==> src/rtl/cpu_defs.sv <==
// Shared CPU definitions: opcode field values, default bubble word and the
// fetch FSM state encoding.
package cpu_defs;

  localparam logic [3:0]  OP_ADD = 4'h0;
  localparam logic [3:0]  OP_LLB = 4'hA;
  localparam logic [3:0]  OP_BR  = 4'hC;
  localparam logic [3:0]  OP_PCS = 4'hE;
  localparam logic [3:0]  OP_HLT = 4'hF;

  localparam logic [15:0] DEF_BUBBLE_INSTR = 16'h0000;

  typedef enum logic [1:0] {
    ST_REQ  = 2'd0,
    ST_WAIT = 2'd1,
    ST_HOLD = 2'd2,
    ST_HALT = 2'd3
  } fetch_state_e;

  function automatic logic is_hlt(input logic [15:0] instr);
    return instr[15:12] == OP_HLT;
  endfunction

endpackage

==> src/rtl/ifid_reg.sv <==
// IF/ID pipeline register: flush beats stall, stall holds, otherwise it
// loads the new instruction or drops to a bubble.
module ifid_reg import cpu_defs::*; #(
  parameter logic [15:0] BUBBLE_INSTR = DEF_BUBBLE_INSTR
) (
  input  logic        clk,
  input  logic        rst_n,
  input  logic        stall,
  input  logic        flush,
  input  logic        load,
  input  logic [15:0] new_instr,
  input  logic [15:0] new_pc_plus2,
  output logic        valid,
  output logic [15:0] instr,
  output logic [15:0] pc_plus2
);

  always_ff @(posedge clk or negedge rst_n) begin
    if (!rst_n) begin
      valid    <= 1'b0;
      instr    <= BUBBLE_INSTR;
      pc_plus2 <= 16'h0000;
    end else if (flush || (!stall && !load)) begin
      valid <= 1'b0;
      instr <= BUBBLE_INSTR;
    end else if (!stall) begin
      valid    <= 1'b1;
      instr    <= new_instr;
      pc_plus2 <= new_pc_plus2;
    end
  end

endmodule

==> src/rtl/fetch_stage.sv <==
// Instruction fetch: PC, single-outstanding imem request FSM, one-entry skid
// for responses that land under stall, and the IF/ID register.
module fetch_stage import cpu_defs::*; #(
  parameter logic [15:0] RESET_PC     = 16'h0000,
  parameter logic [15:0] BUBBLE_INSTR = DEF_BUBBLE_INSTR
) (
  input  logic        clk,
  input  logic        rst_n,
  output logic        imem_req,
  output logic [15:0] imem_addr,
  input  logic        imem_valid,
  input  logic [15:0] imem_data,
  input  logic        stall,
  input  logic        redirect,
  input  logic [15:0] redirect_pc,
  output logic [15:0] pc,
  output logic        ifid_valid,
  output logic [15:0] ifid_instr,
  output logic [15:0] ifid_pc_plus2,
  output logic        halted
);

  fetch_state_e state;
  logic [15:0]  skid;
  logic [15:0]  pc_plus2;
  logic [15:0]  new_instr;
  logic         squash;
  logic         deliver;

  assign imem_addr = pc;
  assign pc_plus2  = pc + 16'd2;
  assign new_instr = (state == ST_HOLD) ? skid : imem_data;
  assign deliver   = !redirect && !stall &&
                     ((state == ST_HOLD) || (state == ST_WAIT && imem_valid && !squash));

  // imem_req is registered: it is raised on the edge that enters REQ, so the
  // first REQ cycle after reset is spent arming it.
  always_ff @(posedge clk or negedge rst_n) begin
    if (!rst_n) begin
      state    <= ST_REQ;
      pc       <= RESET_PC;
      imem_req <= 1'b0;
      skid     <= BUBBLE_INSTR;
      squash   <= 1'b0;
      halted   <= 1'b0;
    end else if (redirect) begin
      pc     <= redirect_pc;
      skid   <= BUBBLE_INSTR;
      halted <= 1'b0;
      // A request on the bus now (or still unanswered) must be drained first,
      // otherwise two requests would be outstanding.
      if ((state == ST_WAIT && !imem_valid) || (state == ST_REQ && imem_req)) begin
        state    <= ST_WAIT;
        squash   <= 1'b1;
        imem_req <= 1'b0;
      end else begin
        state    <= ST_REQ;
        squash   <= 1'b0;
        imem_req <= 1'b1;
      end
    end else if (deliver) begin
      skid <= BUBBLE_INSTR;
      if (is_hlt(new_instr)) begin
        state    <= ST_HALT;
        halted   <= 1'b1;
        imem_req <= 1'b0;
      end else begin
        pc       <= pc_plus2;
        state    <= ST_REQ;
        imem_req <= 1'b1;
      end
    end else begin
      case (state)
        ST_REQ: begin
          if (imem_req) begin
            imem_req <= 1'b0;
            state    <= ST_WAIT;
          end else begin
            imem_req <= 1'b1;
          end
        end
        ST_WAIT: begin
          if (imem_valid && squash) begin
            squash   <= 1'b0;
            state    <= ST_REQ;
            imem_req <= 1'b1;
          end else if (imem_valid) begin
            skid  <= imem_data;
            state <= ST_HOLD;
          end
        end
        default: ;
      endcase
    end
  end

  ifid_reg #(.BUBBLE_INSTR(BUBBLE_INSTR)) u_ifid (
    .clk          (clk),
    .rst_n        (rst_n),
    .stall        (stall),
    .flush        (redirect),
    .load         (deliver),
    .new_instr    (new_instr),
    .new_pc_plus2 (pc_plus2),
    .valid        (ifid_valid),
    .instr        (ifid_instr),
    .pc_plus2     (ifid_pc_plus2)
  );

endmodule
==> config.mk <==
export PLATFORM = ihp-sg13g2
export DESIGN_NAME = fetch_stage
export DESIGN_NICKNAME = d
export VERILOG_FILES = /design/src/rtl/cpu_defs.sv /design/src/rtl/ifid_reg.sv /design/src/rtl/fetch_stage.sv
export SDC_FILE = /design/constraint.sdc
export NUM_CORES = 1
export LEC_CHECK = 0
export BUFFER_PORTS_ARGS = -buffer_cell sg13g2_buf_4
export CAP_MARGIN = 20
export CELL_PAD_IN_SITES_DETAIL_PLACEMENT = 1
export CELL_PAD_IN_SITES_GLOBAL_PLACEMENT = 2
export CORE_MARGIN = 25
export CORE_UTILIZATION = 36
export CTS_CLUSTER_SIZE = 7
export DETAILED_ROUTE_END_ITERATION = 8
export PLACE_DENSITY_LB_ADDON = 0.1
export SKIP_CTS_REPAIR_TIMING = 1
export SLEW_MARGIN = 20
export SYNTH_ARGS = -nofsm -noshare
export SYNTH_HDL_FRONTEND = slang
export SYNTH_HIERARCHICAL = 1
export SYNTH_SLANG_ARGS = --single-unit
==> constraint.sdc <==
create_clock -name clk -period 1.9 [get_ports clk]
set_input_delay 0.285 -clock clk [delete_from_list [all_inputs] [get_ports clk]]
set_output_delay 0.285 -clock clk [all_outputs]
set_load 0.05 [all_outputs]
==> metrics.txt, run 1 <==
status complete, but fails checks; violated checks max-fanout violations; Pins Over Slew Limit 0; Detail Route Antenna Nets 0; initial antenna violation count 0; via count 3,283; Worst setup SP type flop; arrival time worst endpoint roughly 1.8 ns; final net count 565; clk sinks 70; worst slew pin tran between 0.4 and 0.5 ns; dpl hpwl 13,800 um; Post-Route WL 17,200 um; share of layout cells above drive strength 1 about 24%; Die W ~190 um; Final Instance Area 8800 um^2; first-pass iteration count of the detailed router 4; most common cell after layout, fill and taps aside buf_4; Final Hold Vio Count 0; max_slew headroom between 80% and 90%; Worst setup EP type flop; Final setup violation count 0; CTS H-tree depth 4; maximum clock frequency 649 MHz; Critical Path Fanout Max 6; main combinational cell family by area after synthesis simple AND/OR/NAND/NOR gates; max-fanout violation count 1; Clock Latency Late Sink ~0.33 ns; most frequent cells in the layout 104 x buf_4, 70 x dfrbpq_1, 51 x nand2_1, 51 x buf_1, 36 x mux2_1; crit path to u_ifid/pc_plus2[12]$_DFFE_PN0P_; pwr dens approximately 570 nW/um^2; Syn Area/Cell about 18 um^2; Initial Utilization 37.0%; #FFs+latches synth 70; clk slew on worst S/H paths roughly 0.04 ns; depth of the most critical reg-to-reg path 7; post-DR vias/cell around 6; Final min period about 1.5 ns; layout filler cell count 1,269; clk buf depth 2; mux contribution to synthesized area under 10%; area of placed instances around 8300 um^2; Root Driver buf_4; Clock Skew 0.00462 ns; GPL Wtd Cong 0.506; CTS tree done; worst vdd ir 27.0 mV; RSZ-0062 raised after global routing false; layout overhead on the synthesized area 26.2%; vias in the first global route around 3,600; GRT overflow 0; Yosys warnings 4; max cap viols 0; Final Hold Slack approximately 0.12 ns; Leak between 0.6 and 0.7 uW; pre-CTS setup slack 0.244 ns; DRC Markers 0; Unique masters post-synth 32; Setup WS post-layout about 0.36 ns; register area share after synthesis between 40% and 50%; largest net degree at the start of global routing 17; TritonCTS Buffers 17; # rows 36; Main synth FF type dfrbpq_1; Hold Crit Class input port to flop; GRT Total Usage about 6.5%; worst setup path start state[1]$_DFFE_PN0P_; worst flop-to-flop path startpoint state[1]$_DFFE_PN0P_; HP Start redirect_pc[1]; Tap Cells 0; first-pass GRT wire length about 26,000 um; Ports roughly 100; compound-cell area share of the yosys netlist ~11%; setup TNS 0 ns; die extent in y around 190 um; Port Buf Inserts between 100 and 150; WL/cell around 32 um; critical path type flop to flop; Tcrit/Tclk final approximately four fifths; R2R setup slack ~0.36 ns; Util after Layout 46.8%; DR iter-0 viols roughly 180; xor/xnor share of the synthesized area under 10%; Synthesized Nets approximately 440; Core Box Area about 19,000 um^2; WP data required 2.12 ns; R2R Path End u_ifid/pc_plus2[12]$_DFFE_PN0P_; # diodes 0; simple-gate portion of the synthesized area between 15 and 20%; Netlist Area Pre-Place 6970 um^2; cells after synthesis between 300 and 400; Die Area 35,800 um^2
[cells by family (layout without fill, tap and decap cells)]
| kind of cell | after synthesis | after routing |
|---|---|---|
| and+or+nand+nor | 149 | 149 |
| AOI/OAI and AO/OA | 75 | 75 |
| DFF | 70 | 70 |
| buffers and inverters | 53 | 191 |
| muxes | 36 | 36 |
| xor gates and xnor gates | 15 | 15 |
[power by group]
part | switching [uW] | total, uW | internal, uW
clock | 420 | 1070 | 650
combinational | 863 | 1440 | 573
sequential | 148 | 2490 | 2340
[how the worst min path moves through the flow]
stage | endpoint | slack, ns | depth (start not counted)
global placement | skid[2]$_DFFE_PN0P_ | 0.28 | 2
finish | imem_addr[1]$_DFFE_PN0P_ | 0.12 | 3
global route | imem_addr[1]$_DFFE_PN0P_ | 0.1 | 3
CTS | imem_addr[1]$_DFFE_PN0P_ | 0.11 | 3
floorplan | skid[0]$_DFFE_PN0P_ | 0.27 | 2
detailed placement | halted$_DFFE_PN0P_ | 0.29 | 2
[synthesized netlist by cell type (3+ instances only)]
| cell | n | area share, % |
|---|---|---|
| nor2_1 | 27 | 2.8 |
| mux2_1 | 36 | 9.4 |
| nand3_1 | 10 | 1.3 |
| dfrbpq_1 | 70 | 49 |
| buf_8 | 5 | 1.7 |
| inv_1 | 9 | 0.70 |
| nand4_1 | 10 | 1.6 |
| and4_1 | 3 | 0.63 |
| a22oi_1 | 27 | 4.2 |
| or4_1 | 10 | 2.1 |
| nand3b_1 | 4 | 0.73 |
| nand2b_1 | 6 | 0.78 |
| nor2b_1 | 13 | 1.7 |
| nor2b_2 | 4 | 0.73 |
| xnor2_1 | 13 | 2.7 |
| buf_1 | 32 | 3.3 |
| a21o_1 | 6 | 1.1 |
| buf_2 | 4 | 0.52 |
| a21oi_1 | 28 | 3.6 |
| nor3_1 | 3 | 0.39 |
| nand2_1 | 51 | 5.3 |
| o21ai_1 | 12 | 1.6 |
[per-stage QoR]
| stage | total power [uW] | instances |
|---|---|---|
| final | 5000 | 536 |
| after global routing | 5210 | 536 |
| after CTS | 5050 | 536 |
| after detailed placement | 3970 | 509 |
| after global placement | 3950 | 509 |
| after floorplan | 3460 | 398 |
[worst max-delay path, cell delays in order, from the launching register on]
cell and delay [ns]:
dfrbpq_1 0.22, nand3b_1 0.16, nand2b_1 0.15, a21oi_1 0.09, nor2b_2 0.16, nor2b_2 0.24
buf_1 0.19, mux2_1 0.19
[flip-flops by register name, indices dropped and copies added (netlist names)]
name / cells
u_ifid/valid: 1
u_ifid/instr: 16
u_ifid/pc_plus2: 16
state: 2
squash: 1
imem_addr: 16
skid: 16
imem_req: 1
halted: 1
[per-layer routing]
metal / global-route usage [%] / vias up / wire length, um
Metal5: 0 / - / 0
Metal4: 0 / 0 / 165
Metal3: 10.0 / 31 / 7590
Metal2: 16.5 / 1549 / 9400
Metal1: - / 1703 / -
[final cells by class]
cell class	count	area, um^2	area share [%]
clock buffer	17	392	4.46
clock inverter	10	54.4	0.619
inverter	9	49.0	0.557
multi-input combinational	275	3000	34.1
sequential	70	3430	39.0
timing repair buffer	155	1870	21.3
(Power assumes the default switching activity.)
==> inputs of run 2 (changes only) <==
- clock period: 1.9 -> 1.5 ns (I/O delays scaled with it)
==> metrics.txt, run 2 (synthesized netlist as in run 1, its figures left out) <==
Core Box Area 18,800 um^2 (unchanged); largest net degree at the start of global routing 17 (unchanged); depth of the most critical reg-to-reg path 5 (was 7); clock network power share 21.5% (was 21.4%); setup TNS 0 ns (unchanged); CTS tree done (unchanged); Clock Latency Late Sink 0.33 ns (about the same); Die W 189 um (unchanged); GRT overflow 0 (unchanged); worst vdd ir 13.6 mV (was 27.0 mV); clk buf depth 2 (unchanged); max-fanout violation count 1 (unchanged); Final Non-Filler Cells 547 (was 536); WL/cell 30.9 um (was 32.0 um); clk slew on worst S/H paths 0.03 ns (was 0.04 ns); WP data required 1.71 ns (was 2.12 ns); critical path type flop to flop (unchanged); P_sw 1830 uW (was 1430 uW); Ports 104 (unchanged); Leak 0.633 uW (was 0.641 uW); Clock Skew 0.00373 ns (was 0.00462 ns); most frequent cells in the layout 105 x buf_4, 70 x dfrbpq_1, 54 x buf_1, 51 x nand2_1, 36 x mux2_1 (was 104 x buf_4, 70 x dfrbpq_1, 51 x nand2_1, 51 x buf_1, 36 x mux2_1); max cap viols 0 (unchanged); final net count 576 (was 565); clk sinks 70 (unchanged); Seq pwr share 49.3% (was 49.8%); maximum clock frequency 749 MHz (was 649 MHz); Metal2 Wirelength 9080 um (was 9400 um); Critical Path Fanout Max 8 (was 6); worst hold path depth 3 (unchanged); max_slew headroom 89.8% (was 83.2%); Detail Route Antenna Nets 0 (unchanged); GRT Total Usage 6.36% (was 6.46%); Root Driver buf_4 (unchanged); Setup WS post-layout 0.164 ns (was 0.359 ns); most common cell after layout, fill and taps aside buf_4 (unchanged); DRC Markers 0 (unchanged); Worst setup SP type flop (unchanged); Initial Utilization 37.0% (unchanged); Final Hold Vio Count 0 (unchanged); Metal4 WL post-DR 92 um (was 165 um); top sig layer Metal4 (unchanged); Power, Total 6370 uW (was 5000 uW); Final Hold Slack 0.0638 ns (was 0.120 ns); Post-Route WL 16,900 um (was 17,200 um); pre-CTS setup slack 0.0241 ns (was 0.244 ns); TritonCTS Buffers 17 (unchanged); Comb pwr share 29.2% (was 28.7%); status complete, but fails checks (unchanged); layout overhead on the synthesized area 28.2% (was 26.2%); die extent in y 189 um (unchanged); violated checks max-fanout violations (unchanged); CTS H-tree depth 4 (unchanged); RSZ-0062 raised after global routing false (unchanged); DR iter-0 viols 117 (was 177); dpl hpwl 13,800 um (about the same); via count 3,306 (was 3,283); Placed Instances 517 (was 509); # diodes 0 (unchanged); Die Area 35,800 um^2 (unchanged); first-pass GRT wire length 25,800 um (about the same); worst slew pin tran 0.257 ns (was 0.421 ns); Tcrit/Tclk final 89.0% (was 81.1%); Port Buf Inserts 103 (unchanged); share of layout cells above drive strength 1 25.6% (was 24.4%); Hold Crit Class input port to flop (unchanged); Tap Cells 0 (unchanged); Final min period 1.34 ns (was 1.54 ns); vias in the first global route 3,596 (was 3,583); layout filler cell count 1,260 (was 1,269); Worst setup EP type flop (unchanged); pwr dens 713 nW/um^2 (was 568 nW/um^2); initial antenna violation count 0 (unchanged); # rows 36 (unchanged); post-DR vias/cell 6.04 (was 6.13); Pins Over Slew Limit 0 (unchanged); Final setup violation count 0 (unchanged); Metal3 Wirelength 7750 um (was 7590 um); GPL Wtd Cong 0.536 (was 0.506); Sw Share 28.8% (was 28.6%); first-pass iteration count of the detailed router 4 (unchanged); Int Power 4540 uW (was 3570 uW); arrival time worst endpoint 1.55 ns (was 1.76 ns)
## run 2: metrics by stage
stage / cell area (um^2) / util, %
after floorplan: 7030 / -
after global placement: 8430 / 44.8
after detailed placement: 8430 / 44.8
after CTS: 8880 / 47.2
after global routing: 8930 / 47.5
final: 8930 / 47.5
## run 2: area by class of cell
| cell class | instances | area, um^2 | area share, % |
|---|---|---|---|
| inverters | 9 | 49.0 | 0.549 |
| repair buffers | 166 | 2000 | 22.4 |
| clock buffers | 17 | 392 | 4.39 |
| flip-flops and latches | 70 | 3430 | 38.4 |
| multi-input cells | 275 | 3000 | 33.6 |
| clock inverters | 10 | 54.4 | 0.610 |
## run 2: critical path, cell delays in order (launching register included)
cell,delay [ns]
dfrbpq_1,0.26
and4_1,0.33
nand2_2,0.13
or4_1,0.26
or4_1,0.20
nand3_1,0.04
## run 2: metal layers
layer | GRT usage, % | vias up
Metal5 | 0 | -
Metal4 | 0 | 0
Metal3 | 10.5 | 19
Metal2 | 15.5 | 1555
Metal1 | - | 1732
## run 2: power groups by stage
| stage | clock network (uW) | logic [uW] | registers, uW |
|---|---|---|---|
| detailed placement | 0 | 1880 | 3170 |
| CTS | 1400 | 1880 | 3150 |
| global route | 1480 | 2000 | 3170 |
| floorplan | 0 | 901 | 3530 |
| finish | 1370 | 1860 | 3140 |
| global placement | 0 | 1870 | 3170 |
## run 2: path summary, 6_finish.rpt
| kind | startpoint | to | slack [ns] |
|---|---|---|---|
| min in group asynchronous | rst_n | imem_addr[1]$_DFFE_PN0P_ | 0.11 |
| max in group asynchronous | rst_n | u_ifid/instr[7]$_DFFE_PN0P_ | 0.92 |
| worst max register to register | imem_addr[4]$_DFFE_PN0P_ | imem_addr[15]$_DFFE_PN0P_ | 0.16 |
| worst max-delay path | imem_addr[4]$_DFFE_PN0P_ | imem_addr[15]$_DFFE_PN0P_ | 0.16 |
| worst min-delay path | redirect_pc[1] | imem_addr[1]$_DFFE_PN0P_ | 0.06 |
| worst min register to register | halted$_DFFE_PN0P_ | halted$_DFFE_PN0P_ | 0.29 |
==> inputs of run 3 (changes only) <==
- CORE_MARGIN: 25 -> 22
- CORE_UTILIZATION: 36 -> 32
- GPL_TIMING_DRIVEN: unset -> 0
- clock period: 1.5 -> 1.2 ns (I/O delays scaled with it)
==> metrics.txt, run 3 (synthesized netlist as in run 1, its figures left out) <==
Port Buf Inserts 101 (was 103); Initial Utilization 32.9% (was 37.0%); max-fanout violation count 1 (unchanged); pwr dens 946 nW/um^2 (was 713 nW/um^2); Clock Skew 0.00687 ns (was 0.00373 ns); Core Box Area 21,200 um^2 (was 18,800 um^2); Pins Over Slew Limit 0 (unchanged); initial antenna violation count 0 (unchanged); Comb pwr share 28.6% (was 29.2%); Critical Path Fanout Max 5 (was 8); Ports 104 (unchanged); # rows 38 (was 36); max cap viols 0 (unchanged); share of layout cells above drive strength 1 30.9% (was 25.6%); Final Hold Vio Count 0 (unchanged); Sw Share 26.9% (was 28.8%); first-pass GRT wire length 28,400 um (was 25,800 um); GRT overflow 0 (unchanged); WL/cell 32.5 um (was 30.9 um); WP data required 1.38 ns (was 1.71 ns); # diodes 0 (unchanged); first-pass iteration count of the detailed router 6 (was 4); Final Instance Area 10,200 um^2 (was 8930 um^2); vias in the first global route 3,710 (was 3,596); Int Power 7070 uW (was 4540 uW); clk sinks 70 (unchanged); pre-CTS setup slack -1.46 ns (was 0.0241 ns); layout filler cell count 1,396 (was 1,260); clk slew on worst S/H paths 0.03 ns (about the same); Final setup violation count 60 (was 0); post-DR vias/cell 5.85 (was 6.04); dpl hpwl 15,000 um (was 13,800 um); DR iter-0 viols 120 (was 117); Root Driver buf_8 (was buf_4); Setup WS post-layout -0.502 ns (was 0.164 ns); violated checks max-fanout violations, negative setup slack (was max-fanout violations); CTS tree done (unchanged); maximum clock frequency 588 MHz (was 749 MHz); most frequent cells in the layout 106 x buf_4, 73 x buf_1, 58 x dfrbpq_1, 50 x nand2_1, 36 x mux2_1 (was 105 x buf_4, 70 x dfrbpq_1, 54 x buf_1, 51 x nand2_1, 36 x mux2_1); Placed Instances 539 (was 517); Final Non-Filler Cells 595 (was 547); largest net degree at the start of global routing 17 (unchanged); RSZ-0062 raised after global routing true (was false); Die Area 36,700 um^2 (was 35,800 um^2); final net count 620 (was 576); Worst setup SP type flop (unchanged); die extent in y 192 um (was 189 um); Die W 192 um (was 189 um); Util after Layout 48.3% (was 47.5%); Power, Total 9670 uW (was 6370 uW); Tap Cells 0 (unchanged); P_sw 2600 uW (was 1830 uW); Leak 0.726 uW (was 0.633 uW); worst slew pin tran 0.383 ns (was 0.257 ns); most common cell after layout, fill and taps aside buf_4 (unchanged); Worst setup EP type flop (unchanged); status complete, but fails checks (unchanged); Post-Route WL 19,300 um (was 16,900 um); TritonCTS Buffers 17 (unchanged); Tcrit/Tclk final 142% (was 89.0%); area of placed instances 8820 um^2 (was 8430 um^2); arrival time worst endpoint 1.88 ns (was 1.55 ns); CTS H-tree depth 4 (unchanged); critical path type flop to flop (unchanged); layout overhead on the synthesized area 46.7% (was 28.2%); Hold Crit Class input port to flop (unchanged); GPL Wtd Cong 0.530 (was 0.536); DRC Markers 0 (unchanged); Clock Latency Late Sink 0.30 ns (was 0.33 ns); Seq pwr share 40.9% (was 49.3%); via count 3,483 (was 3,306); clk buf depth 2 (unchanged); Final min period 1.70 ns (was 1.34 ns); GRT Total Usage 7.10% (was 6.36%); Detail Route Antenna Nets 0 (unchanged); max_slew headroom 84.7% (was 89.8%); clock network power share 30.5% (was 21.5%); worst vdd ir 14.6 mV (was 13.6 mV)
-- run 3: cell types whose count changed in the layout (fill, tap and decap cells not counted), moves of 2 or more --
cell / before / now
buf_16: 0 / 25
buf_1: 54 / 73
dfrbpq_1: 70 / 58
dfrbpq_2: 0 / 12
buf_2: 6 / 13
buf_8: 18 / 13
a21oi_1: 27 / 25
a21oi_2: 1 / 3
-- run 3: power groups by stage --
| stage | Combinational, uW | Sequential, uW | Clock (uW) |
|---|---|---|---|
| after floorplan | 1130 | 4420 | 0 |
| after global placement | 2420 | 3990 | 0 |
| after detailed placement | 2560 | 3970 | 0 |
| after CTS | 2570 | 3940 | 3000 |
| after global routing | 2940 | 4000 | 3100 |
| final | 2770 | 3950 | 2950 |
-- run 3: final timing paths --
path | to | start | cells after the start | slack (ns)
max | u_ifid/pc_plus2[4]$_DFFE_PN0P_ | state[0]$_DFFE_PN0P_ | 13 | -0.50
min | skid[8]$_DFFE_PN0P_ | imem_data[8] | 3 | 0.05
max reg2reg | u_ifid/pc_plus2[4]$_DFFE_PN0P_ | state[0]$_DFFE_PN0P_ | 13 | -0.50
min reg2reg | skid[5]$_DFFE_PN0P_ | skid[5]$_DFFE_PN0P_ | 2 | 0.29
max in group asynchronous | u_ifid/instr[0]$_DFFE_PN0P_ | rst_n | 4 | 0.33
min in group asynchronous | skid[4]$_DFFE_PN0P_ | rst_n | 2 | 0.29
-- run 3: layout make-up --
class / count / area [um^2] / share of cell area, %
clock inverters: 10 / 54.4 / 0.533
repair buffers: 168 / 2340 / 22.8
plain buffers: 42 / 530 / 5.18
flip-flops and latches: 70 / 3450 / 33.8
clock buffers: 21 / 778 / 7.62
multi-input cells: 275 / 3020 / 29.6
inverters: 9 / 49.0 / 0.479
-- run 3: worst max-delay path: stages, from the launching register on --
cell      delay (ns)
dfrbpq_2        0.21
buf_16          0.08
nand3b_1        0.14
nand2b_2        0.16
buf_8           0.09
buf_16          0.07
a21oi_2         0.05
nor2b_2         0.12
buf_8           0.09
buf_16          0.06
nor2b_2         0.11
buf_8           0.09
buf_2           0.12
mux2_1          0.18
-- run 3: metal layers --
layer / GRT usage (%) / vias to the layer above / routed length, um
Metal5: 0 / - / 0
Metal4: 0 / 0 / 121
Metal3: 10.6 / 23 / 8200
Metal2: 18.8 / 1638 / 11000
Metal1: - / 1822 / -
-- run 3: stage by stage --
stage	hold slack (ns)	TNS (ns)
after global routing	0.0213	-22.35
after floorplan	0.275	-6.28
final	0.0507	-17.61
after detailed placement	0.289	-51.50
after CTS	-0.00459	-51.35
after global placement	0.284	-14.34
